This run uses the IHP SG13G2 PDK with a modified .lib file. The gates' delay, capacitance and power values were changed, so the results differ from those of the original IHP SG13G2. The other PDK files (.lef, .gds, wire RC) are unchanged.

==> src/rtl/imem_arbiter.sv <==
// imem_arbiter: shares one single-port instruction memory between the fetch
// unit and the program loader.
//
// BOOT lets only the loader reach the memory. RUN lets both requesters in,
// with at most one grant per cycle. Read data from the memory arrives one
// cycle after the address. A one-bit owner tag steers that data back to the
// requester that issued the read.
//
// Build option: define IMEM_ARB_RR_EN to replace fixed loader priority in
// RUN with a one-bit round-robin pointer. With the macro undefined, the
// loader always wins a conflict.
//
// Request/grant handshake (both ports): a requester holds *_req high with
// its address (and write data) stable. *_gnt is combinational and comes in
// the same cycle as the request. A cycle with *_req && *_gnt is one accepted
// access. Without a grant, the request is not consumed and must be held or
// re-presented. The result of an accepted read shows up as *_rvalid for
// exactly the following cycle. Accepted writes produce no *_rvalid.
//
// boot_done is a direct view of the FSM state register (0 = BOOT, 1 = RUN).

module imem_arbiter #(
    parameter int DATA_WIDTH = 32,
    parameter int ADDR_WIDTH = 10
) (
    input  logic                  clk,
    input  logic                  rst,

    // fetch port (read-only)
    input  logic                  f_req,
    input  logic [ADDR_WIDTH-1:0] f_addr,
    output logic                  f_gnt,
    output logic                  f_rvalid,
    output logic [DATA_WIDTH-1:0] f_rdata,

    // loader port (read/write)
    input  logic                  l_req,
    input  logic                  l_we,
    input  logic [ADDR_WIDTH-1:0] l_addr,
    input  logic [DATA_WIDTH-1:0] l_wdata,
    input  logic                  l_done,
    output logic                  l_gnt,
    output logic                  l_rvalid,
    output logic [DATA_WIDTH-1:0] l_rdata,

    // instruction memory (read data one cycle after address)
    output logic [ADDR_WIDTH-1:0] mem_addr,
    output logic                  mem_we,
    output logic [DATA_WIDTH-1:0] mem_wdata,
    input  logic [DATA_WIDTH-1:0] mem_rdata,

    output logic                  boot_done
);

    localparam logic [0:0] ST_BOOT = 1'b0;
    localparam logic [0:0] ST_RUN  = 1'b1;

    // Owner tag encoding for the pending read return.
    localparam logic OWN_FETCH  = 1'b0;
    localparam logic OWN_LOADER = 1'b1;

    logic [0:0]            state_q,  state_d;
    logic                  rd_pend_q, rd_pend_d;   // a granted read returns next cycle
    logic                  owner_q,  owner_d;      // who issued that read
    logic [DATA_WIDTH-1:0] f_hold_q, f_hold_d;     // last fetch read data
    logic [DATA_WIDTH-1:0] l_hold_q, l_hold_d;     // last loader read data

`ifdef IMEM_ARB_RR_EN
    logic                  rr_q, rr_d;             // 1: loader was granted most recently
`endif

    logic                  any_gnt;
    logic                  rd_gnt;

    // BOOT/RUN sequencing: leave BOOT on the edge that samples l_done; RUN holds until reset
    always_comb begin
        state_d = state_q;
        if (state_q == ST_BOOT && l_done) begin
            state_d = ST_RUN;
        end
    end

    // Grant selection; nothing is granted while reset is asserted
    always_comb begin
        f_gnt = 1'b0;
        l_gnt = 1'b0;
        if (rst) begin
            if (state_q == ST_BOOT) begin
                // Program load phase: the loader owns the memory outright.
                l_gnt = l_req;
            end else begin
`ifdef IMEM_ARB_RR_EN
                if (l_req && f_req) begin
                    // Conflict: hand the slot to whoever was not served last.
                    l_gnt = ~rr_q;
                    f_gnt = rr_q;
                end else begin
                    l_gnt = l_req;
                    f_gnt = f_req;
                end
`else
                l_gnt = l_req;
                f_gnt = f_req & ~l_req;
`endif
            end
        end
    end

    // Memory-side steering from the winning requester
    always_comb begin
        mem_addr  = l_gnt ? l_addr : f_addr;
        mem_we    = l_gnt & l_we;
        mem_wdata = l_wdata;
    end

    // Read tracking: any granted non-write access expects data next cycle
    always_comb begin
        any_gnt   = f_gnt | l_gnt;
        rd_gnt    = any_gnt & ~(l_gnt & l_we);
        rd_pend_d = rd_gnt;
        owner_d   = l_gnt ? OWN_LOADER : OWN_FETCH;
    end

`ifdef IMEM_ARB_RR_EN
    // Round-robin pointer remembers the most recent grant of any kind
    always_comb begin
        rr_d = rr_q;
        if (any_gnt) begin
            rr_d = l_gnt;
        end
    end
`endif

    // Return path: route the memory data to the tagged owner, hold otherwise.
    // A return pending when reset is asserted is dropped.
    always_comb begin
        f_rvalid = rst & rd_pend_q & (owner_q == OWN_FETCH);
        l_rvalid = rst & rd_pend_q & (owner_q == OWN_LOADER);
        f_hold_d = f_rvalid ? mem_rdata : f_hold_q;
        l_hold_d = l_rvalid ? mem_rdata : l_hold_q;
        f_rdata  = f_hold_d;
        l_rdata  = l_hold_d;
        boot_done = (state_q == ST_RUN);
    end

    // State registers with synchronous active-low reset
    always_ff @(posedge clk) begin
        if (!rst) begin
            state_q   <= ST_BOOT;
            rd_pend_q <= 1'b0;
            owner_q   <= OWN_FETCH;
            f_hold_q  <= '0;
            l_hold_q  <= '0;
        end else begin
            state_q   <= state_d;
            rd_pend_q <= rd_pend_d;
            owner_q   <= owner_d;
            f_hold_q  <= f_hold_d;
            l_hold_q  <= l_hold_d;
        end
    end

`ifdef IMEM_ARB_RR_EN
    // Round-robin pointer register
    always_ff @(posedge clk) begin
        if (!rst) begin
            rr_q <= 1'b0;
        end else begin
            rr_q <= rr_d;
        end
    end
`endif

endmodule

==> config.mk <==
export PLATFORM = ihp-sg13g2
export DESIGN_NAME = imem_arbiter
export DESIGN_NICKNAME = d
export VERILOG_FILES = /design/src/rtl/imem_arbiter.sv
export SDC_FILE = /design/constraint.sdc
export NUM_CORES = 1
export LEC_CHECK = 0
export BUFFER_PORTS_ARGS = -buffer_cell sg13g2_buf_2
export CAP_MARGIN = 30
export CORE_AREA = 18 18 146 149
export CTS_BUF_LIST = sg13g2_buf_8
export DETAILED_ROUTE_END_ITERATION = 7
export DIE_AREA = 0 0 164 167
export HOLD_SLACK_MARGIN = 0.12
export LIB_FILES = /design/modified/sg13g2_stdcell_typ_1p20V_25C.lib
export PLACE_DENSITY_LB_ADDON = 0.3
export SETUP_SLACK_MARGIN = 0.2
export SKIP_LAST_GASP = 1
export SYNTH_ARGS = -nofsm -noshare
export SYNTH_HDL_FRONTEND = slang
export SYNTH_SLANG_ARGS = --single-unit
==> constraint.sdc <==
create_clock -name clk -period 3.2 [get_ports clk]
set_input_delay 0.64 -clock clk [delete_from_list [all_inputs] [get_ports clk]]
set_output_delay 0.64 -clock clk [all_outputs]
set_load 0.1 [all_outputs]
==> ihp-sg13g2_excerpts/config.mk <==
# Some lines of ihp-sg13g2/config.mk
# A value set with ?= is a default, which the design's own settings replace.
export DONT_USE_CELLS += \
sg13g2_lgcp_1 \
sg13g2_sighold \
sg13g2_slgcp_1 \
sg13g2_dfrbp_2
export IO_PLACER_V ?= Metal2
export IO_PLACER_H ?= Metal3
export MIN_ROUTING_LAYER    ?= Metal2
export MAX_ROUTING_LAYER    ?= Metal5
==> ihp-sg13g2_excerpts/tech.lef <==
# Some lines of ihp-sg13g2/lef/sg13g2_tech.lef
LAYER Metal1
  TYPE ROUTING ;
  DIRECTION HORIZONTAL ;
  PITCH 0.42 ;
  WIDTH 0.16 ;
END Metal1
LAYER Metal2
  TYPE ROUTING ;
  DIRECTION VERTICAL ;
  PITCH 0.48 ;
  WIDTH 0.20 ;
END Metal2
LAYER Metal3
  TYPE ROUTING ;
  DIRECTION HORIZONTAL ;
  PITCH 0.42 ;
  WIDTH 0.20 ;
END Metal3
LAYER Metal4
  TYPE ROUTING ;
  DIRECTION VERTICAL ;
  PITCH 0.48 ;
  WIDTH 0.20 ;
END Metal4
LAYER Metal5
  TYPE ROUTING ;
  DIRECTION HORIZONTAL ;
  PITCH 0.42 ;
  WIDTH 0.20 ;
END Metal5
# Some lines of ihp-sg13g2/lef/sg13g2_stdcell.lef
SITE CoreSite
  CLASS CORE ;
  SIZE 0.48 BY 3.78 ;
END CoreSite
==> ihp-sg13g2_excerpts/setRC.tcl <==
# Some lines of ihp-sg13g2/setRC.tcl
# Resistance in kohm and capacitance in pF, per um of wire. Final timing uses extracted values instead.
set_layer_rc -layer Metal2 -resistance 2.53519E-03 -capacitance 1.69121E-04
set_layer_rc -layer Metal3 -resistance 1.54329E-03 -capacitance 1.82832E-04
set_layer_rc -layer Metal4 -resistance 6.31424E-04 -capacitance 1.66454E-04
set_layer_rc -layer Metal5 -resistance 6.84051E-04 -capacitance 8.57431E-05
set_wire_rc -signal -resistance 2.07259E-03 -capacitance 1.73072E-04
set_wire_rc -clock -resistance 2.48603E-03 -capacitance 1.44812E-04
==> ihp-sg13g2_excerpts/modified/cells.lib <==
/* Modified .lib (not the original IHP SG13G2 values) */
/* An excerpt, not the whole library; the values are the modified ones that the flow read. Cells:
   for some kinds of gate, the type with the most instances after synthesis (run 1). It also covers
   part of the worst setup path after synthesis (run 1). Delay tables are given for some arcs of
   that path, cut to the rows and columns near its slews and loads. Further tables are examples,
   with their first few index points only. Everything else is left out. */
/* /design/modified/sg13g2_stdcell_typ_1p20V_25C.lib (modified) */
library (sg13g2_stdcell_typ_1p20V_25C) {
  delay_model : table_lookup;
  capacitive_load_unit (1,pf);
  leakage_power_unit : "1pW";
  time_unit : "1ns";
  voltage_unit : "1V";
  input_threshold_pct_fall : 50;
  input_threshold_pct_rise : 50;
  nom_voltage : 1.2;
  output_threshold_pct_fall : 50;
  output_threshold_pct_rise : 50;
  slew_lower_threshold_pct_fall : 20;
  slew_lower_threshold_pct_rise : 20;
  slew_upper_threshold_pct_fall : 80;
  slew_upper_threshold_pct_rise : 80;
  power_lut_template (POWER_7x7ds1) {
    variable_1 : input_transition_time;
    variable_2 : total_output_net_capacitance;
  }
  lu_table_template (TIMING_DELAY_7x7ds1) {
    variable_1 : input_net_transition;
    variable_2 : total_output_net_capacitance;
  }
  power_lut_template (passive_POWER_7x1ds1) {
    variable_1 : input_transition_time;
  }
  cell (sg13g2_a21oi_1) {
    area : 9.072;
    cell_leakage_power : 119.056;
    pin (Y) {
      direction : "output";
      function : "!((A1*A2)+B1)";
      timing () {
        related_pin : "A1";
        timing_sense : negative_unate;
        timing_type : combinational;
        cell_rise (TIMING_DELAY_7x7ds1) {
          index_1 ("0.0186, 0.0966, 0.174");
          index_2 ("0.001, 0.0234, 0.039");
          values ( \
            "0.0379973, 0.144749, 0.217676", \
            "0.0588447, 0.171041, 0.244311", \
            "0.0702566, 0.193146, 0.267349" \
          );
        }
      }
    }
    pin (A1) {
      direction : "input";
      capacitance : 0.00229058;
    }
    pin (A2) {
      direction : "input";
      capacitance : 0.00231761;
    }
    pin (B1) {
      direction : "input";
      capacitance : 0.0021875;
    }
  }
  cell (sg13g2_and2_1) {
    area : 9.072;
    cell_leakage_power : 216.048;
    pin (X) {
      direction : "output";
      function : "(A*B)";
      timing () {
        related_pin : "A";
        timing_sense : positive_unate;
        timing_type : combinational;
        cell_rise (TIMING_DELAY_7x7ds1) {
          index_1 ("0.0186, 0.0966, 0.174");
          index_2 ("0.001, 0.0234");
          values ( \
            "0.0828719, 0.168853", \
            "0.123109, 0.210306", \
            "0.149514, 0.237744" \
          );
        }
      }
    }
    pin (A) {
      direction : "input";
      capacitance : 0.00266969;
    }
    pin (B) {
      direction : "input";
      capacitance : 0.00266293;
    }
  }
  cell (sg13g2_buf_1) {
    area : 7.2576;
    cell_leakage_power : 109.214;
    pin (X) {
      direction : "output";
      function : "A";
      internal_power () {
        related_pin : "A";
        rise_power (POWER_7x7ds1) {
          index_1 ("0.0186, 0.0966");
          index_2 ("0.001, 0.0234, 0.039");
          values ( \
            "0.00382866, 0.00410336, 0.00409631", \
            "0.00364684, 0.003872, 0.00392346" \
          );
        }
      }
    }
    pin (A) {
      direction : "input";
      capacitance : 0.00205968;
    }
  }
  cell (sg13g2_buf_8) {
    area : 23.5872;
    pin (X) {
      direction : "output";
      function : "A";
      timing () {
        related_pin : "A";
        timing_sense : positive_unate;
        timing_type : combinational;
        cell_rise (TIMING_DELAY_7x7ds1) {
          index_1 ("0.0186, 0.0966, 0.174");
          index_2 ("0.001, 0.1872");
          values ( \
            "0.0581052, 0.133859", \
            "0.0974256, 0.174403", \
            "0.123007, 0.202026" \
          );
        }
      }
    }
    pin (A) {
      direction : "input";
      capacitance : 0.00779486;
    }
  }
  cell (sg13g2_dfrbpq_1) {
    area : 48.9888;
    cell_leakage_power : 903.613;
    pin (Q) {
      direction : "output";
      function : "IQ";
      timing () {
        related_pin : "CLK";
        timing_sense : non_unate;
        timing_type : rising_edge;
        cell_rise (TIMING_DELAY_7x7ds1) {
          index_1 ("0.0186, 0.0966, 0.174");
          index_2 ("0.001, 0.0234");
          values ( \
            "0.190701, 0.270298", \
            "0.236537, 0.316836", \
            "0.267853, 0.348005" \
          );
        }
      }
    }
    pin (CLK) {
      direction : "input";
      capacitance : 0.00202187;
      internal_power () {
        rise_power (passive_POWER_7x1ds1) {
          index_1 ("0.0186, 0.0966, 0.174");
          values ( \
            "0.0112677, 0.0108737, 0.0109006" \
          );
        }
      }
    }
    pin (D) {
      direction : "input";
      capacitance : 0.00103632;
    }
    pin (RESET_B) {
      direction : "input";
      capacitance : 0.00371326;
    }
    ff (IQ,IQN) {
      clear : "RESET_B'";
      clocked_on : "CLK";
      next_state : "D";
    }
  }
  cell (sg13g2_inv_1) {
    area : 5.4432;
    cell_leakage_power : 128.527;
    pin (Y) {
      direction : "output";
      function : "!(A)";
    }
    pin (A) {
      direction : "input";
      capacitance : 0.00206456;
    }
  }
  cell (sg13g2_inv_4) {
    area : 10.8864;
    pin (Y) {
      direction : "output";
      function : "!(A)";
      timing () {
        related_pin : "A";
        timing_sense : negative_unate;
        timing_type : combinational;
        cell_fall (TIMING_DELAY_7x7ds1) {
          index_1 ("0.0186, 0.0966");
          index_2 ("0.001, 0.0936, 0.156");
          values ( \
            "0.0208187, 0.0923063, 0.136887", \
            "0.0409348, 0.150627, 0.199124" \
          );
        }
      }
    }
    pin (A) {
      direction : "input";
      capacitance : 0.00807919;
    }
  }
  cell (sg13g2_mux2_1) {
    area : 18.144;
    cell_leakage_power : 418.776;
    pin (X) {
      direction : "output";
      function : "(!S*A0)+(S*A1)";
      timing () {
        related_pin : "A0";
        timing_sense : positive_unate;
        timing_type : combinational;
        cell_rise (TIMING_DELAY_7x7ds1) {
          index_1 ("0.0186, 0.0966, 0.174");
          index_2 ("0.001, 0.0234, 0.039");
          values ( \
            "0.10809, 0.204709, 0.265441", \
            "0.156678, 0.253753, 0.314617", \
            "0.189742, 0.288039, 0.349098" \
          );
        }
      }
      internal_power () {
        related_pin : "S";
        rise_power (POWER_7x7ds1) {
          index_1 ("0.0186, 0.0966, 0.174");
          index_2 ("0.001, 0.0234");
          values ( \
            "0.00580913, 0.00605272", \
            "0.00575068, 0.00598191", \
            "0.00573071, 0.00591663" \
          );
        }
      }
    }
    pin (A0) {
      direction : "input";
      capacitance : 0.00300299;
    }
    pin (A1) {
      direction : "input";
      capacitance : 0.00311538;
    }
    pin (S) {
      direction : "input";
      capacitance : 0.00545433;
    }
  }
  cell (sg13g2_nand2_1) {
    area : 7.2576;
    cell_leakage_power : 114.556;
    pin (Y) {
      direction : "output";
      function : "!(A*B)";
      timing () {
        related_pin : "A";
        timing_sense : negative_unate;
        timing_type : combinational;
        cell_rise (TIMING_DELAY_7x7ds1) {
          index_1 ("0.0186, 0.0966");
          index_2 ("0.001, 0.0234, 0.039");
          values ( \
            "0.025217, 0.0964149, 0.144407", \
            "0.0485132, 0.143759, 0.193463" \
          );
        }
      }
    }
    pin (A) {
      direction : "input";
      capacitance : 0.00251076;
    }
    pin (B) {
      direction : "input";
      capacitance : 0.00259096;
    }
  }
  cell (sg13g2_nor3_1) {
    area : 9.072;
    pin (Y) {
      direction : "output";
      function : "!(A+B+C)";
      timing () {
        related_pin : "A";
        timing_sense : negative_unate;
        timing_type : combinational;
        cell_rise (TIMING_DELAY_7x7ds1) {
          index_1 ("0.0186, 0.0966");
          index_2 ("0.0648, 0.108");
          values ( \
            "0.809662, 1.28888", \
            "0.845984, 1.32594" \
          );
        }
      }
    }
    pin (A) {
      direction : "input";
      capacitance : 0.00255933;
    }
    pin (B) {
      direction : "input";
      capacitance : 0.00256892;
    }
    pin (C) {
      direction : "input";
      capacitance : 0.00246395;
    }
  }
  cell (sg13g2_nor3_2) {
    area : 16.3296;
    cell_leakage_power : 245.137;
    pin (Y) {
      direction : "output";
      function : "!(A+B+C)";
    }
    pin (A) {
      direction : "input";
      capacitance : 0.00489574;
    }
    pin (B) {
      direction : "input";
      capacitance : 0.00488903;
    }
    pin (C) {
      direction : "input";
      capacitance : 0.00473607;
    }
  }
  cell (sg13g2_o21ai_1) {
    area : 9.072;
    cell_leakage_power : 196.292;
    pin (Y) {
      direction : "output";
      function : "!((A1+A2)*B1)";
      timing () {
        related_pin : "A1";
        timing_sense : negative_unate;
        timing_type : combinational;
        cell_rise (TIMING_DELAY_7x7ds1) {
          index_1 ("0.0186, 0.0966, 0.174");
          index_2 ("0.001, 0.0234");
          values ( \
            "0.0741941, 0.248226", \
            "0.105837, 0.284196", \
            "0.126411, 0.314979" \
          );
        }
      }
    }
    pin (A1) {
      direction : "input";
      capacitance : 0.00262981;
    }
    pin (A2) {
      direction : "input";
      capacitance : 0.00260567;
    }
    pin (B1) {
      direction : "input";
      capacitance : 0.00250351;
    }
  }
  cell (sg13g2_tiehi) {
    area : 7.2576;
    cell_leakage_power : 94.0671;
    pin (L_HI) {
      direction : "output";
      function : "1";
    }
  }
}
The following results are with the modified .lib, not the original.
Word-level counts from Yosys, hierarchy flattened
Index checks and enable logic that the tools add are counted.
- input bits: 90
- register bits: 67
- output and inout port bits: 112
- multiplexer cells: 7
- reduce and logical (&&, ||, !) cells: 1
- bitwise operators: 11
- operators with widths (kind ; number):
    two-way mux 32 bit ; 2
    two-way mux 10 bit ; 1
    bitwise AND 1 bit ; 6
    two-way mux 1 bit ; 4
    NOT 1 bit ; 4
    logical AND 1 bit ; 1
    OR 1 bit ; 1

Logic depth before layout (Yosys ltp)
Gate-level depths: netlist (run 1).
- depth in word-level cells: 6
- mapped depth: 6

Worst setup path after synthesis (run 1)
OpenSTA, ideal clock, no wires.
- path type: input to output
- start: input port rst
- end: output port f_gnt
- required time: 2.560 ns
- cell stages on the path: 3
- path buffers: 1
- setup slack: 0.614 ns
- arrival time: 1.946 ns
- cell sequence: buf_8 -> inv_4 -> nor3_1
- word-level cells in the longest chain between the ends: 1
- RTL lines (element ; line ; text):
    start: declaration ; 27 ; input logic rst,
    two-way mux 1 bit ; 87 ; if (rst) begin
    end: declaration ; 32 ; output logic f_gnt,
No other way between the ends.

Worst setup path after layout (run 1)
- start: input port rst
- end: output port f_rdata[2]
- word-level cells in the longest chain between the ends: 3
- RTL lines (element ; line ; text):
    bitwise AND 1 bit (2 in a row) ; 137 ; f_rvalid = rst & rd_pend_q & (owner_q == OWN_FETCH);
    two-way mux 32 bit ; 139 ; f_hold_d = f_rvalid ? mem_rdata : f_hold_q;
    end: declaration ; 34 ; output logic [DATA_WIDTH-1:0] f_rdata,
No other way between the ends.

Use of the excerpt's cells after synthesis (run 1)
- cells by type (cell ; number ; area (um2)):
    mux2_1 ; 107 ; 1941.4
    dfrbpq_1 ; 67 ; 3282.2
    buf_1 ; 47 ; 341.1
    and2_1 ; 35 ; 317.5
    nand2_1 ; 34 ; 246.8
    a21oi_1 ; 32 ; 290.3
    buf_8 ; 7 ; 165.1
    inv_1 ; 3 ; 16.3
    nor3_2 ; 1 ; 16.3
    inv_4 ; 1 ; 10.9
    nor3_1 ; 1 ; 9.1
    o21ai_1 ; 1 ; 9.1
    tiehi ; 1 ; 7.3
    types not in the excerpt (6) ; 44 ; 538.9
    all cells ; 381 ; 7192.3

Cell delays on the worst setup path before layout (run 1)
OpenSTA, ideal clock, no wires.
- path type: input to output
- arrival at the input port: 0.6400 ns
- arc by arc (cell ; arc ; edges ; input slew (ns) ; load capacitance (pF) ; arc delay (ns) ; arrival at the output (ns)):
    buf_8 ; A -> X ; rise -> rise ; 0.0000 ; 0.0304 ; 0.0607 ; 0.7007
    inv_4 ; A -> Y ; rise -> fall ; 0.0289 ; 0.0205 ; 0.0396 ; 0.7402
    nor3_1 ; A -> Y ; fall -> rise ; 0.0300 ; 0.1000 ; 1.2055 ; 1.9458
- arrival time: 1.9458 ns
- required time: 2.5600 ns
- setup slack: 0.6142 ns

The following results are with the modified .lib, not the original.
==> results of run 1 <==
==> cell usage after synthesis (3+ instances only) <==
library cell / n
a21oi_1: 32
and2_1: 35
buf_1: 47
buf_16: 3
buf_4: 5
buf_8: 7
dfrbpq_1: 67
inv_1: 3
mux2_1: 107
nand2_1: 34
nand3_1: 33
==> flip-flops by register name (all words and copies together), names as in the netlist <==
| signal | flops |
|---|---|
| f_hold_q | 32 |
| boot_done | 1 |
| l_hold_q | 32 |
| owner_q | 1 |
| rd_pend_q | 1 |
==> cells by family after synthesis <==
group                  Yosys count  synth area share, %
other                            1                0.101
multiplexers                   107                 27.0
AO/OA/AOI/OAI                   33                 4.16
flip-flops                      67                 45.6
AND/OR/NAND/NOR                106                 12.7
buffers and inverters           67                 10.4
==> power by group <==
| part | internal (W) | switching (W) |
|---|---|---|
| registers | 0.00119 | 0.00000914 |
| clock network | 0.000266 | 0.000211 |
| logic | 0.0000695 | 0.000230 |
| total | 0.00152 | 0.000450 |
==> layout by cell type (no fill, tap or decap), drive strengths merged <==
cell type / Yosys / routed
and2: 35 / 35
tiehi: 1 / 67
nor2: 1 / 1
nor3: 2 / 2
nand2b: 1 / 1
inv: 4 / 17
o21ai: 1 / 1
nand2: 34 / 34
mux2: 107 / 107
dfrbpq: 67 / 67
nand3: 33 / 33
a21oi: 32 / 32
buf: 63 / 193
==> worst register-to-register path, stage by stage (launching register included) <==
cell,delay (ps)
dfrbpq_1,250
buf_1,190
nand2b_2,170
buf_1,280
buf_1,300
mux2_1,310
and2_1,100
==> worst paths after layout <==
kind,from,to,slack (ps),cells after the start
min reg2reg,l_hold_q[10],l_hold_q[10],330,2
max reg2reg,owner_q,f_hold_q[28],1470,6
max,rst,f_rdata[2],550,6
min,l_hold_q[10],l_hold_q[10],330,2
==> stage by stage <==
stage | power, W | area [um^2] | std cells | hold slack, ps | utilization [%]
after global routing | 0.00204 | 9190 | 590 | 352 | 56.0
after CTS | 0.00199 | 9190 | 590 | 335 | 56.0
after detailed placement | 0.00151 | 8720 | 560 | 326 | 53.1
after floorplan | 0.00151 | 7670 | 447 | 307 | -
final | 0.00197 | 9190 | 590 | 332 | 56.0
after global placement | 0.00150 | 8720 | 560 | 321 | 53.1
==> layer usage <==
metal   up-vias  GRT usage (%)
Metal5        -              0
Metal4        0         0.0326
Metal3       31           13.0
Metal2     1440           17.8
Metal1     1662              -
==> cell type report <==
| cell class | instances | area, um^2 | share of cell area, % |
|---|---|---|---|
| Timing Repair Buffer | 176 | 1770 | 19.3 |
| Tie cell | 67 | 486 | 5.29 |
| Clock buffer | 17 | 401 | 4.36 |
| Multi-Input combinational cell | 246 | 3150 | 34.3 |
| Inverter | 4 | 27.2 | 0.296 |
| Clock inverter | 13 | 70.8 | 0.770 |
| Sequential cell | 67 | 3280 | 35.7 |
==> summary.md, run 1 <==
| Metric | Value |
|---|---|
| Run status | complete, but fails checks |
| Failing checks | max-fanout violations |
| Vias per cell | 5.31 |
| Detailed placer's ending HPWL | 12.4 mm |
| DRC Markers | 0 |
| # clock sinks | 67 |
| Syn_area_per_cell | 18.9 um^2 |
| Synth Register Bits | 67 |
| Die Y | 167 um |
| Hold Fails Final Rpt | 0 |
| Slowest Stage Delay on Critical Path | 350 ps |
| Max-Slew Margin vs Limit | 85.7% |
| Vias | 3133 |
| Yosys warns | 1 |
| Initial antenna violation count | 0 |
| CTS clk-pin slew, worst paths | 30 ps |
| RSZ-0062 raised after global routing | no |
| Most used cell, CP | buf_2 |
| Crit share post-route | 83.0% |
| Post-synth top area cell | dfrbpq_1 |
| Largest fanout on the critical path | 8 |
| Worst Path Required | 2560 ps |
| Die area | 0.0274 mm^2 |
| Die W | 164 um |
| CP Data Arrival Time | 2010 ps |
| Cts bufs inserted | 17 |
| Post-CTS resize count | 0 |
| Inserted Diodes | 0 |
| Max H-tree Level | 4 |
| Pins over their fanout limit | 1 |
| Hold Crit Class | flip-flop to flip-flop |
| Fin nets | 669 |
| Clock Skew | 5.33 ps |
| Max Clock Freq | 377 MHz |
| CP Capture Type | primary output |
| Max Slew Vio Count | 0 |
| Tap cells | 0 |
| Root Driver | buf_8 |
| Leakage dissipation | 797 nW |
| Area growth syn-to-layout | 27.8% |
| IO Pins | 202 |
| Worst setup margin | 546 ps |
| Routed Antenna Nets | 0 |
| Avg WL per Cell | 25.7 um |
| Initial Util | 43.8% |
| Critical Path Slowest Stage Cell | buf_1 |
| Final worst path period need | 2650 ps |
| Setup Buffers After CTS | 0 |
| Top sig layer | Metal4 |
| Top cell type's share of synthesized area | 45.6% |
| Starting DRC count in detailed routing | 137 |
| Top cell family by delay on the critical path | buffers and inverters |
| Vias in the first global route | 3532 |
| DRT Pass-1 Iters | 4 |
| Seq/Total Area, Yosys | 45.6% |
| Distinct cells, synth | 19 |
| Clk buf depth | 2 |
| Crit Path Class | input pin to primary output |
| First-pass GRT wire length | 23.5 mm |
| Mapped cell area | 0.00719 mm^2 |
| PD cells | 215 mW/mm^2 |
| All-Layer GR Usage | 7.60% |
| CTS tree | done |
| Share of layout cells above drive strength 1 | 26.6% |
| Largest net degree at the start of global routing | 17 |
| CORE AREA | 0.0164 mm^2 |
| Actual slew at the worst max-slew pin | 358 ps |
| DP Worst Slack | 530 ps |
| Fillers | 919 |
| # setup viols final | 0 |
| CP Launch Type | input pin |
| Skew-Pair Late Insertion Delay | 230 ps |
| Final WL | 15.1 mm |
| Row count | 34 |
| Metal4 WL post-DR | 98 um |
| GRT overflow | 0 |
| Ranking of synthesized cells by area | dfrbpq_1 (46%), mux2_1 (27%), buf_1 (4.7%) |
| CP cell instances | buf_2 -> inv_4 -> nor3_2 -> buf_1 -> mux2_1 -> buf_2 |
| DRT Metal2 WL | 7.88 mm |
| Sum Neg Setup Slack | 0 ps |
| CP Buf/Inv Count | 4 |
| Worst VDD drop | 4280 uV |
| Cells after Synth | 381 |
| Wire length on Metal3 | 7.16 mm |
| Max-Cap Viols | 0 |
| Hold-fix buffers, CTS | 0 |
| GPL Wtd Cong | 0.536 |
| Port bufs | 137 |
| Top_reg_cell synth | dfrbpq_1 |
Power figures use the tool's default switching activity.
==> run 2, diff against run 1 <==
==> constraint.sdc (replaced) <==
create_clock -name clk -period 2.2 [get_ports clk]
set_input_delay 0.44 -clock clk [delete_from_list [all_inputs] [get_ports clk]]
set_output_delay 0.44 -clock clk [all_outputs]
set_load 0.1 [all_outputs]
The following results are with the modified .lib, not the original.
==> run 2 against run 1 <==
The flow still finishes with violations (max-fanout violations). Hold slack improved by 3.6 ps. Global-route usage shrank 0.062 points. Flip-flop and latch count unchanged. Clock skew shrank 2.2 ps. Clock power rose by 45%. Via count decreased by 2.2%. Largest power group unchanged.
==> summary.md, run 2 (synthesis gave the netlist of run 1 again) <==
| Metric | Value |
|---|---|
| Run status | complete, but fails checks (unchanged) |
| Failing checks | max-fanout violations (unchanged) |
| Root Driver | buf_8 (unchanged) |
| Worst VDD drop | 4690 uV (was 4280 uV) |
| Routed Antenna Nets | 0 (unchanged) |
| Dpl cells | 561 (was 560) |
| Gate power share | 15.7% (was 15.2%) |
| Clock Skew | 3.15 ps (was 5.33 ps) |
| Worst Path Required | 1760 ps (was 2560 ps) |
| Final worst path period need | 1910 ps |
| Die W | 164 um (unchanged) |
| Fillers | 892 (was 919) |
| First-pass GRT wire length | 23.5 mm (about the same) |
| Final Instance Area | 0.00968 mm^2 (was 0.00919 mm^2) |
| Crit share post-route | 86.7% |
| Port bufs | 137 (unchanged) |
| PD cells | 298 mW/mm^2 (was 215 mW/mm^2) |
| Max-Slew Margin vs Limit | 89.3% (was 85.7%) |
| Detailed placer's ending HPWL | 12.1 mm (was 12.4 mm) |
| Row count | 34 (unchanged) |
| Crit Path Class | input pin to primary output (unchanged) |
| Leading registers by flop count | f_hold_q: 32 flops, l_hold_q: 32 flops (unchanged) |
| Pins over their fanout limit | 1 (unchanged) |
| Max H-tree Level | 4 (unchanged) |
| CP Capture Type | primary output (unchanged) |
| CP cell instances | buf_2 -> inv_4 -> nor3_2 -> buf_4 -> buf_1 -> mux2_1 -> buf_2 (was buf_2 -> inv_4 -> nor3_2 -> buf_1 -> mux2_1 -> buf_2) |
| CP Launch Type | input pin (unchanged) |
| Sum Neg Setup Slack | 0 ps (unchanged) |
| Fin nets | 670 (was 669) |
| Final WL | 14.7 mm (was 15.1 mm) |
| Die area | 0.0274 mm^2 (unchanged) |
| Slowest Stage Delay on Critical Path | 230 ps (was 350 ps) |
| Switching Share | 22.6% (was 22.8%) |
| Most used cell, CP | buf_2 (unchanged) |
| # setup viols final | 0 (unchanged) |
| DRC Markers | 0 (unchanged) |
| CTS tree | done (unchanged) |
| Largest net degree at the start of global routing | 17 (unchanged) |
| Sequential share of power | 60.2% (was 60.6%) |
| Clk network pwr share | 24.0% (was 24.2%) |
| All-Layer GR Usage | 7.54% (was 7.60%) |
| Top cell family by delay on the critical path | buffers and inverters (unchanged) |
| Critical Path Slowest Stage Cell | mux2_1 (was buf_1) |
| Max Slew Vio Count | 0 (unchanged) |
| # clock sinks | 67 (unchanged) |
| Initial Util | 43.8% (unchanged) |
| Cts bufs inserted | 17 (unchanged) |
| IO Pins | 202 (unchanged) |
| Cell area after placement | 0.00905 mm^2 (was 0.00872 mm^2) |
| Largest fanout on the critical path | 8 (unchanged) |
| Vias in the first global route | 3487 (was 3532) |
| Leakage dissipation | 758 nW (was 797 nW) |
| Multi-input logic area | 0.00316 mm^2 (was 0.00315 mm^2) |
| Post-Layout Cell Count | 591 (was 590) |
| Internal power | 0.00223 W (was 0.00152 W) |
| Max Clock Freq | 524 MHz |
| GRT overflow | 0 (unchanged) |
| Vias | 3063 (was 3133) |
| Hold Fails Final Rpt | 0 (unchanged) |
| Avg WL per Cell | 25.0 um (was 25.7 um) |
| CTS clk-pin slew, worst paths | 30 ps (about the same) |
| CP Data Arrival Time | 1470 ps (was 2010 ps) |
| Area growth syn-to-layout | 34.6% (was 27.8%) |
| RSZ-0062 raised after global routing | no (unchanged) |
| GPL Wtd Cong | 0.568 (was 0.536) |
| DRT Pass-1 Iters | 4 (unchanged) |
| Hold Crit Class | flip-flop to flip-flop (unchanged) |
| Sequential cell area | 0.00328 mm^2 (unchanged) |
| Vias per cell | 5.18 (was 5.31) |
| Tap cells | 0 (unchanged) |
| CORE AREA | 0.0164 mm^2 (unchanged) |
| Die Y | 167 um (unchanged) |
| Most frequent cells in the layout | mux2_1 (107), buf_2 (84), dfrbpq_1 (67), tiehi (67), buf_8 (55) (was buf_2 (120), mux2_1 (107), dfrbpq_1 (67), tiehi (67), buf_1 (39)) |
| Initial antenna violation count | 0 (unchanged) |
| Most common cell after layout, fill and taps aside | mux2_1 (was buf_2) |
| Share of layout cells above drive strength 1 | 28.8% (was 26.6%) |
| Clk buf depth | 2 (unchanged) |
| Starting DRC count in detailed routing | 151 (was 137) |
| Skew-Pair Late Insertion Delay | 230 ps (about the same) |
| CP Buf/Inv Count | 5 (was 4) |
| Max-Cap Viols | 0 (unchanged) |
| Sw Pwr | 0.000653 W (was 0.000450 W) |
| Actual slew at the worst max-slew pin | 269 ps (was 358 ps) |
| Inserted Diodes | 0 (unchanged) |
run 2: layout make-up:
class,count,share of cell area [%]
Inverter,4,0.281
Clock buffer,17,4.14
Clock inverter,13,0.731
Timing Repair Buffer,177,23.3
Sequential cell,67,33.9
Tie cell,67,5.02
Multi-Input combinational cell,246,32.6
run 2: worst paths after layout:
| check | start | end | slack (ps) | cells after the start |
|---|---|---|---|---|
| max | rst | f_rdata[5] | 290 | 7 |
| min | l_hold_q[19] | l_hold_q[19] | 340 | 2 |
| max reg2reg | owner_q | f_hold_q[23] | 810 | 5 |
| min reg2reg | l_hold_q[19] | l_hold_q[19] | 340 | 2 |
run 2: power by group through the flow:
stage          Sequential, W  Clock, W  Combinational [W]
3_3_place_gp         0.00175         0           0.000442
5_1_grt              0.00174  0.000772           0.000485
3_5_place_dp         0.00175         0           0.000447
4_1_cts              0.00174  0.000713           0.000452
6_report             0.00174  0.000694           0.000454
2_1_floorplan        0.00175         0           0.000444
run 2: worst min-delay path, stage by stage, from the launching register on:
cell      delay (ps)
dfrbpq_1         210
nand2_1           40
a21oi_1           40
run 2: per-stage QoR:
| step | setup WS (ps) | power (W) | util [%] | hold WS [ps] |
|---|---|---|---|---|
| floorplan | 269 | 0.00220 | - | 307 |
| global placement | 154 | 0.00220 | 55.2 | 320 |
| detailed placement | 119 | 0.00220 | 55.2 | 322 |
| CTS | 201 | 0.00290 | 58.4 | 338 |
| global route | 202 | 0.00300 | 59.0 | 354 |
| finish | 293 | 0.00289 | 59.0 | 336 |
run 2: routing by layer:
metal   global-route usage (%)  up-vias  wire length [um]  share of wire (%)
Metal5                       0        -                 0                  0
Metal4                  0.0815        0               110               0.75
Metal2                    18.3     1367              8060                 55
Metal1                       -     1667                 -                  -
Metal3                    12.4       29              6580                 45
run 2: repair_timing:
action                                  4_1_cts  5_1_grt
gates resized for setup                      11       21
hold buffers                                  0        0
endpoints found under the setup margin       16       46
setup buffers                                 0        0
==> run 3, diff against run 2 <==
--- a/config.mk
+++ b/config.mk
@@ -13,7 +13,7 @@
 export DIE_AREA = 0 0 164 167
 export HOLD_SLACK_MARGIN = 0.12
 export LIB_FILES = /design/modified/sg13g2_stdcell_typ_1p20V_25C.lib
-export PLACE_DENSITY_LB_ADDON = 0.3
+export PLACE_DENSITY = 0.81
 export SETUP_SLACK_MARGIN = 0.2
 export SKIP_LAST_GASP = 1
 export SYNTH_ARGS = -nofsm -noshare
The following results are with the modified .lib, not the original.
==> run 3 against run 2 <==
The flow still finishes with violations (max-fanout violations). Sequential power barely moved. Cell area fell by 0.26%. Routed wire length rose by 8.2%. Combinational power rose by 2%. Non-clock buffer count rose by 1. Hold slack got worse by 1.7 ps. Setup slack got worse by 18 ps. Critical path type unchanged. Largest cell class unchanged.
==> summary.md, run 3 (synthesis gave the netlist of run 1 again) <==
| Metric | Value |
|---|---|
| Sum Neg Setup Slack | 0 ps (unchanged) |
| Avg WL per Cell | 26.9 um (was 25.0 um) |
| DRT Pass-1 Iters | 4 (unchanged) |
| Crit share post-route | 87.5% (was 86.7%) |
| Hold Fails Final Rpt | 0 (unchanged) |
| Fin nets | 671 (was 670) |
| First-pass GRT wire length | 24.9 mm (was 23.5 mm) |
| Leakage dissipation | 775 nW (was 758 nW) |
| Routed Antenna Nets | 0 (unchanged) |
| Largest fanout on the critical path | 8 (unchanged) |
| Share of layout cells above drive strength 1 | 28.5% (was 28.8%) |
| Vias per cell | 5.29 (was 5.18) |
| Die Y | 167 um (unchanged) |
| Hold Crit Class | flip-flop to flip-flop (unchanged) |
| Port bufs | 137 (unchanged) |
| Final WL | 16.0 mm (was 14.7 mm) |
| Final worst path period need | 1920 ps (was 1910 ps) |
| Clk buf depth | 2 (unchanged) |
| RSZ-0062 raised after global routing | no (unchanged) |
| Hold-fix buffers, CTS | 0 (unchanged) |
| Die W | 164 um (unchanged) |
| Actual slew at the worst max-slew pin | 266 ps (was 269 ps) |
| CP Data Arrival Time | 1480 ps (was 1470 ps) |
| Cts bufs inserted | 17 (unchanged) |
| Tap cells | 0 (unchanged) |
| Max-Slew Margin vs Limit | 89.4% (was 89.3%) |
| Most common cell after layout, fill and taps aside | mux2_1 (unchanged) |
| Failing checks | max-fanout violations (unchanged) |
| GRT overflow | 0 (unchanged) |
| Max Clock Freq | 520 MHz (was 524 MHz) |
| Run status | complete, but fails checks (unchanged) |
| DRC Markers | 0 (unchanged) |
| Max H-tree Level | 4 (unchanged) |
| R2R Path Start | rd_pend_q (was owner_q) |
| Max-Cap Viols | 0 (unchanged) |
| Total power | 0.00290 W (was 0.00289 W) |
| CP startpoint | rst (unchanged) |
| Initial Util | 43.8% (unchanged) |
| Leading registers by flop count | f_hold_q: 32 flops, l_hold_q: 32 flops (unchanged) |
| Most frequent cells in the layout | mux2_1 (107), buf_2 (92), dfrbpq_1 (67), tiehi (67), buf_8 (57) (was mux2_1 (107), buf_2 (84), dfrbpq_1 (67), tiehi (67), buf_8 (55)) |
| Pins over their fanout limit | 1 (unchanged) |
| Clock Skew | 7.45 ps (was 3.15 ps) |
| Crit Path Class | input pin to primary output (unchanged) |
| Min-delay src | l_hold_q[14] (was l_hold_q[19]) |
| Max Slew Vio Count | 0 (unchanged) |
| Worst VDD drop | 2880 uV (was 4690 uV) |
| Vias | 3134 (was 3063) |
| CP Launch Type | input pin (unchanged) |
| Row count | 34 (unchanged) |
| CP Capture Type | primary output (unchanged) |
| Skew-Pair Late Insertion Delay | 230 ps (about the same) |
| IO Pins | 202 (unchanged) |
| Die area | 0.0274 mm^2 (unchanged) |
| GPL Wtd Cong | 0.629 (was 0.568) |
| # clock sinks | 67 (unchanged) |
| Area growth syn-to-layout | 34.2% (was 34.6%) |
| Worst Path Required | 1760 ps (about the same) |
| CTS tree | done (unchanged) |
| Inserted Diodes | 0 (unchanged) |
| Starting DRC count in detailed routing | 121 (was 151) |
| Initial antenna violation count | 0 (unchanged) |
| Root Driver | buf_8 (unchanged) |
| Detailed placer's ending HPWL | 12.9 mm (was 12.1 mm) |
| CORE AREA | 0.0164 mm^2 (unchanged) |
| Vias in the first global route | 3423 (was 3487) |
| # setup viols final | 0 (unchanged) |
| All-Layer GR Usage | 8.04% (was 7.54%) |
| Largest net degree at the start of global routing | 17 (unchanged) |
| CTS clk-pin slew, worst paths | 30 ps (about the same) |
| PD cells | 300 mW/mm^2 (was 298 mW/mm^2) |
==> run 3: changes by cell type in the layout (fill, tap and decap cells not counted) <==
cell and change:
buf_1 +2, buf_4 -11, buf_2 +8, buf_8 +2
==> run 3: repair_timing <==
item,in CTS,in global routing
pin swaps,0,1
endpoints found under the setup margin,25,25
gates cloned,0,0
resized for setup,13,9
setup buffers,0,3
==> run 3: critical path, stage by stage <==
cell and delay [ps]:
buf_2 90, inv_4 80, nor3_2 120, buf_1 100, buf_2 160, mux2_1 270, buf_2 210
==> run 3: through the flow <==
stage               hold slack, ps  cells  util [%]  cell area (um^2)  setup WS (ps)
finish                         334    592      58.8              9650            275
global route                   351    592      58.8              9650            177
CTS                            334    589      58.3              9570            187
detailed placement             325    559      55.1              9040            141
global placement               320    559      55.1              9040            201
floorplan                      307    447         -              7680            269
==> run 3: power by group <==
part / total, W / internal, W / switching [W]
combinational: 0.000465 / 0.000122 / 0.000342
sequential: 0.00174 / 0.00173 / 0.0000123
clock: 0.000692 / 0.000387 / 0.000304
total: 0.00290 / 0.00224 / 0.000659
==> run 3: worst paths after layout <==
| path | end | slack (ps) | depth (start not counted) |
|---|---|---|---|
| max | f_rdata[25] | 280 | 7 |
| min | l_hold_q[14] | 330 | 2 |
| max reg2reg | f_hold_q[26] | 380 | 6 |
| min reg2reg | l_hold_q[14] | 330 | 2 |
==> run 3: per-layer routing <==
layer   routed length, um  part of all wire (%)  vias up  track usage (%)
Metal5                 22                  0.14        -                0
Metal4                262                   1.6        2            0.424
Metal3               6990                    44       52             12.7
Metal2               8670                    54     1412             19.8
Metal1                  -                     -     1668                -
==> run 3: layout make-up <==
cell class	count	area (um^2)
sequential	67	3280
timing repair buffer	178	2230
clock inverter	13	70.8
clock buffer	17	401
tie	67	486
fill	857	6760
inverter	4	27.2
multi-input combinational	246	3160
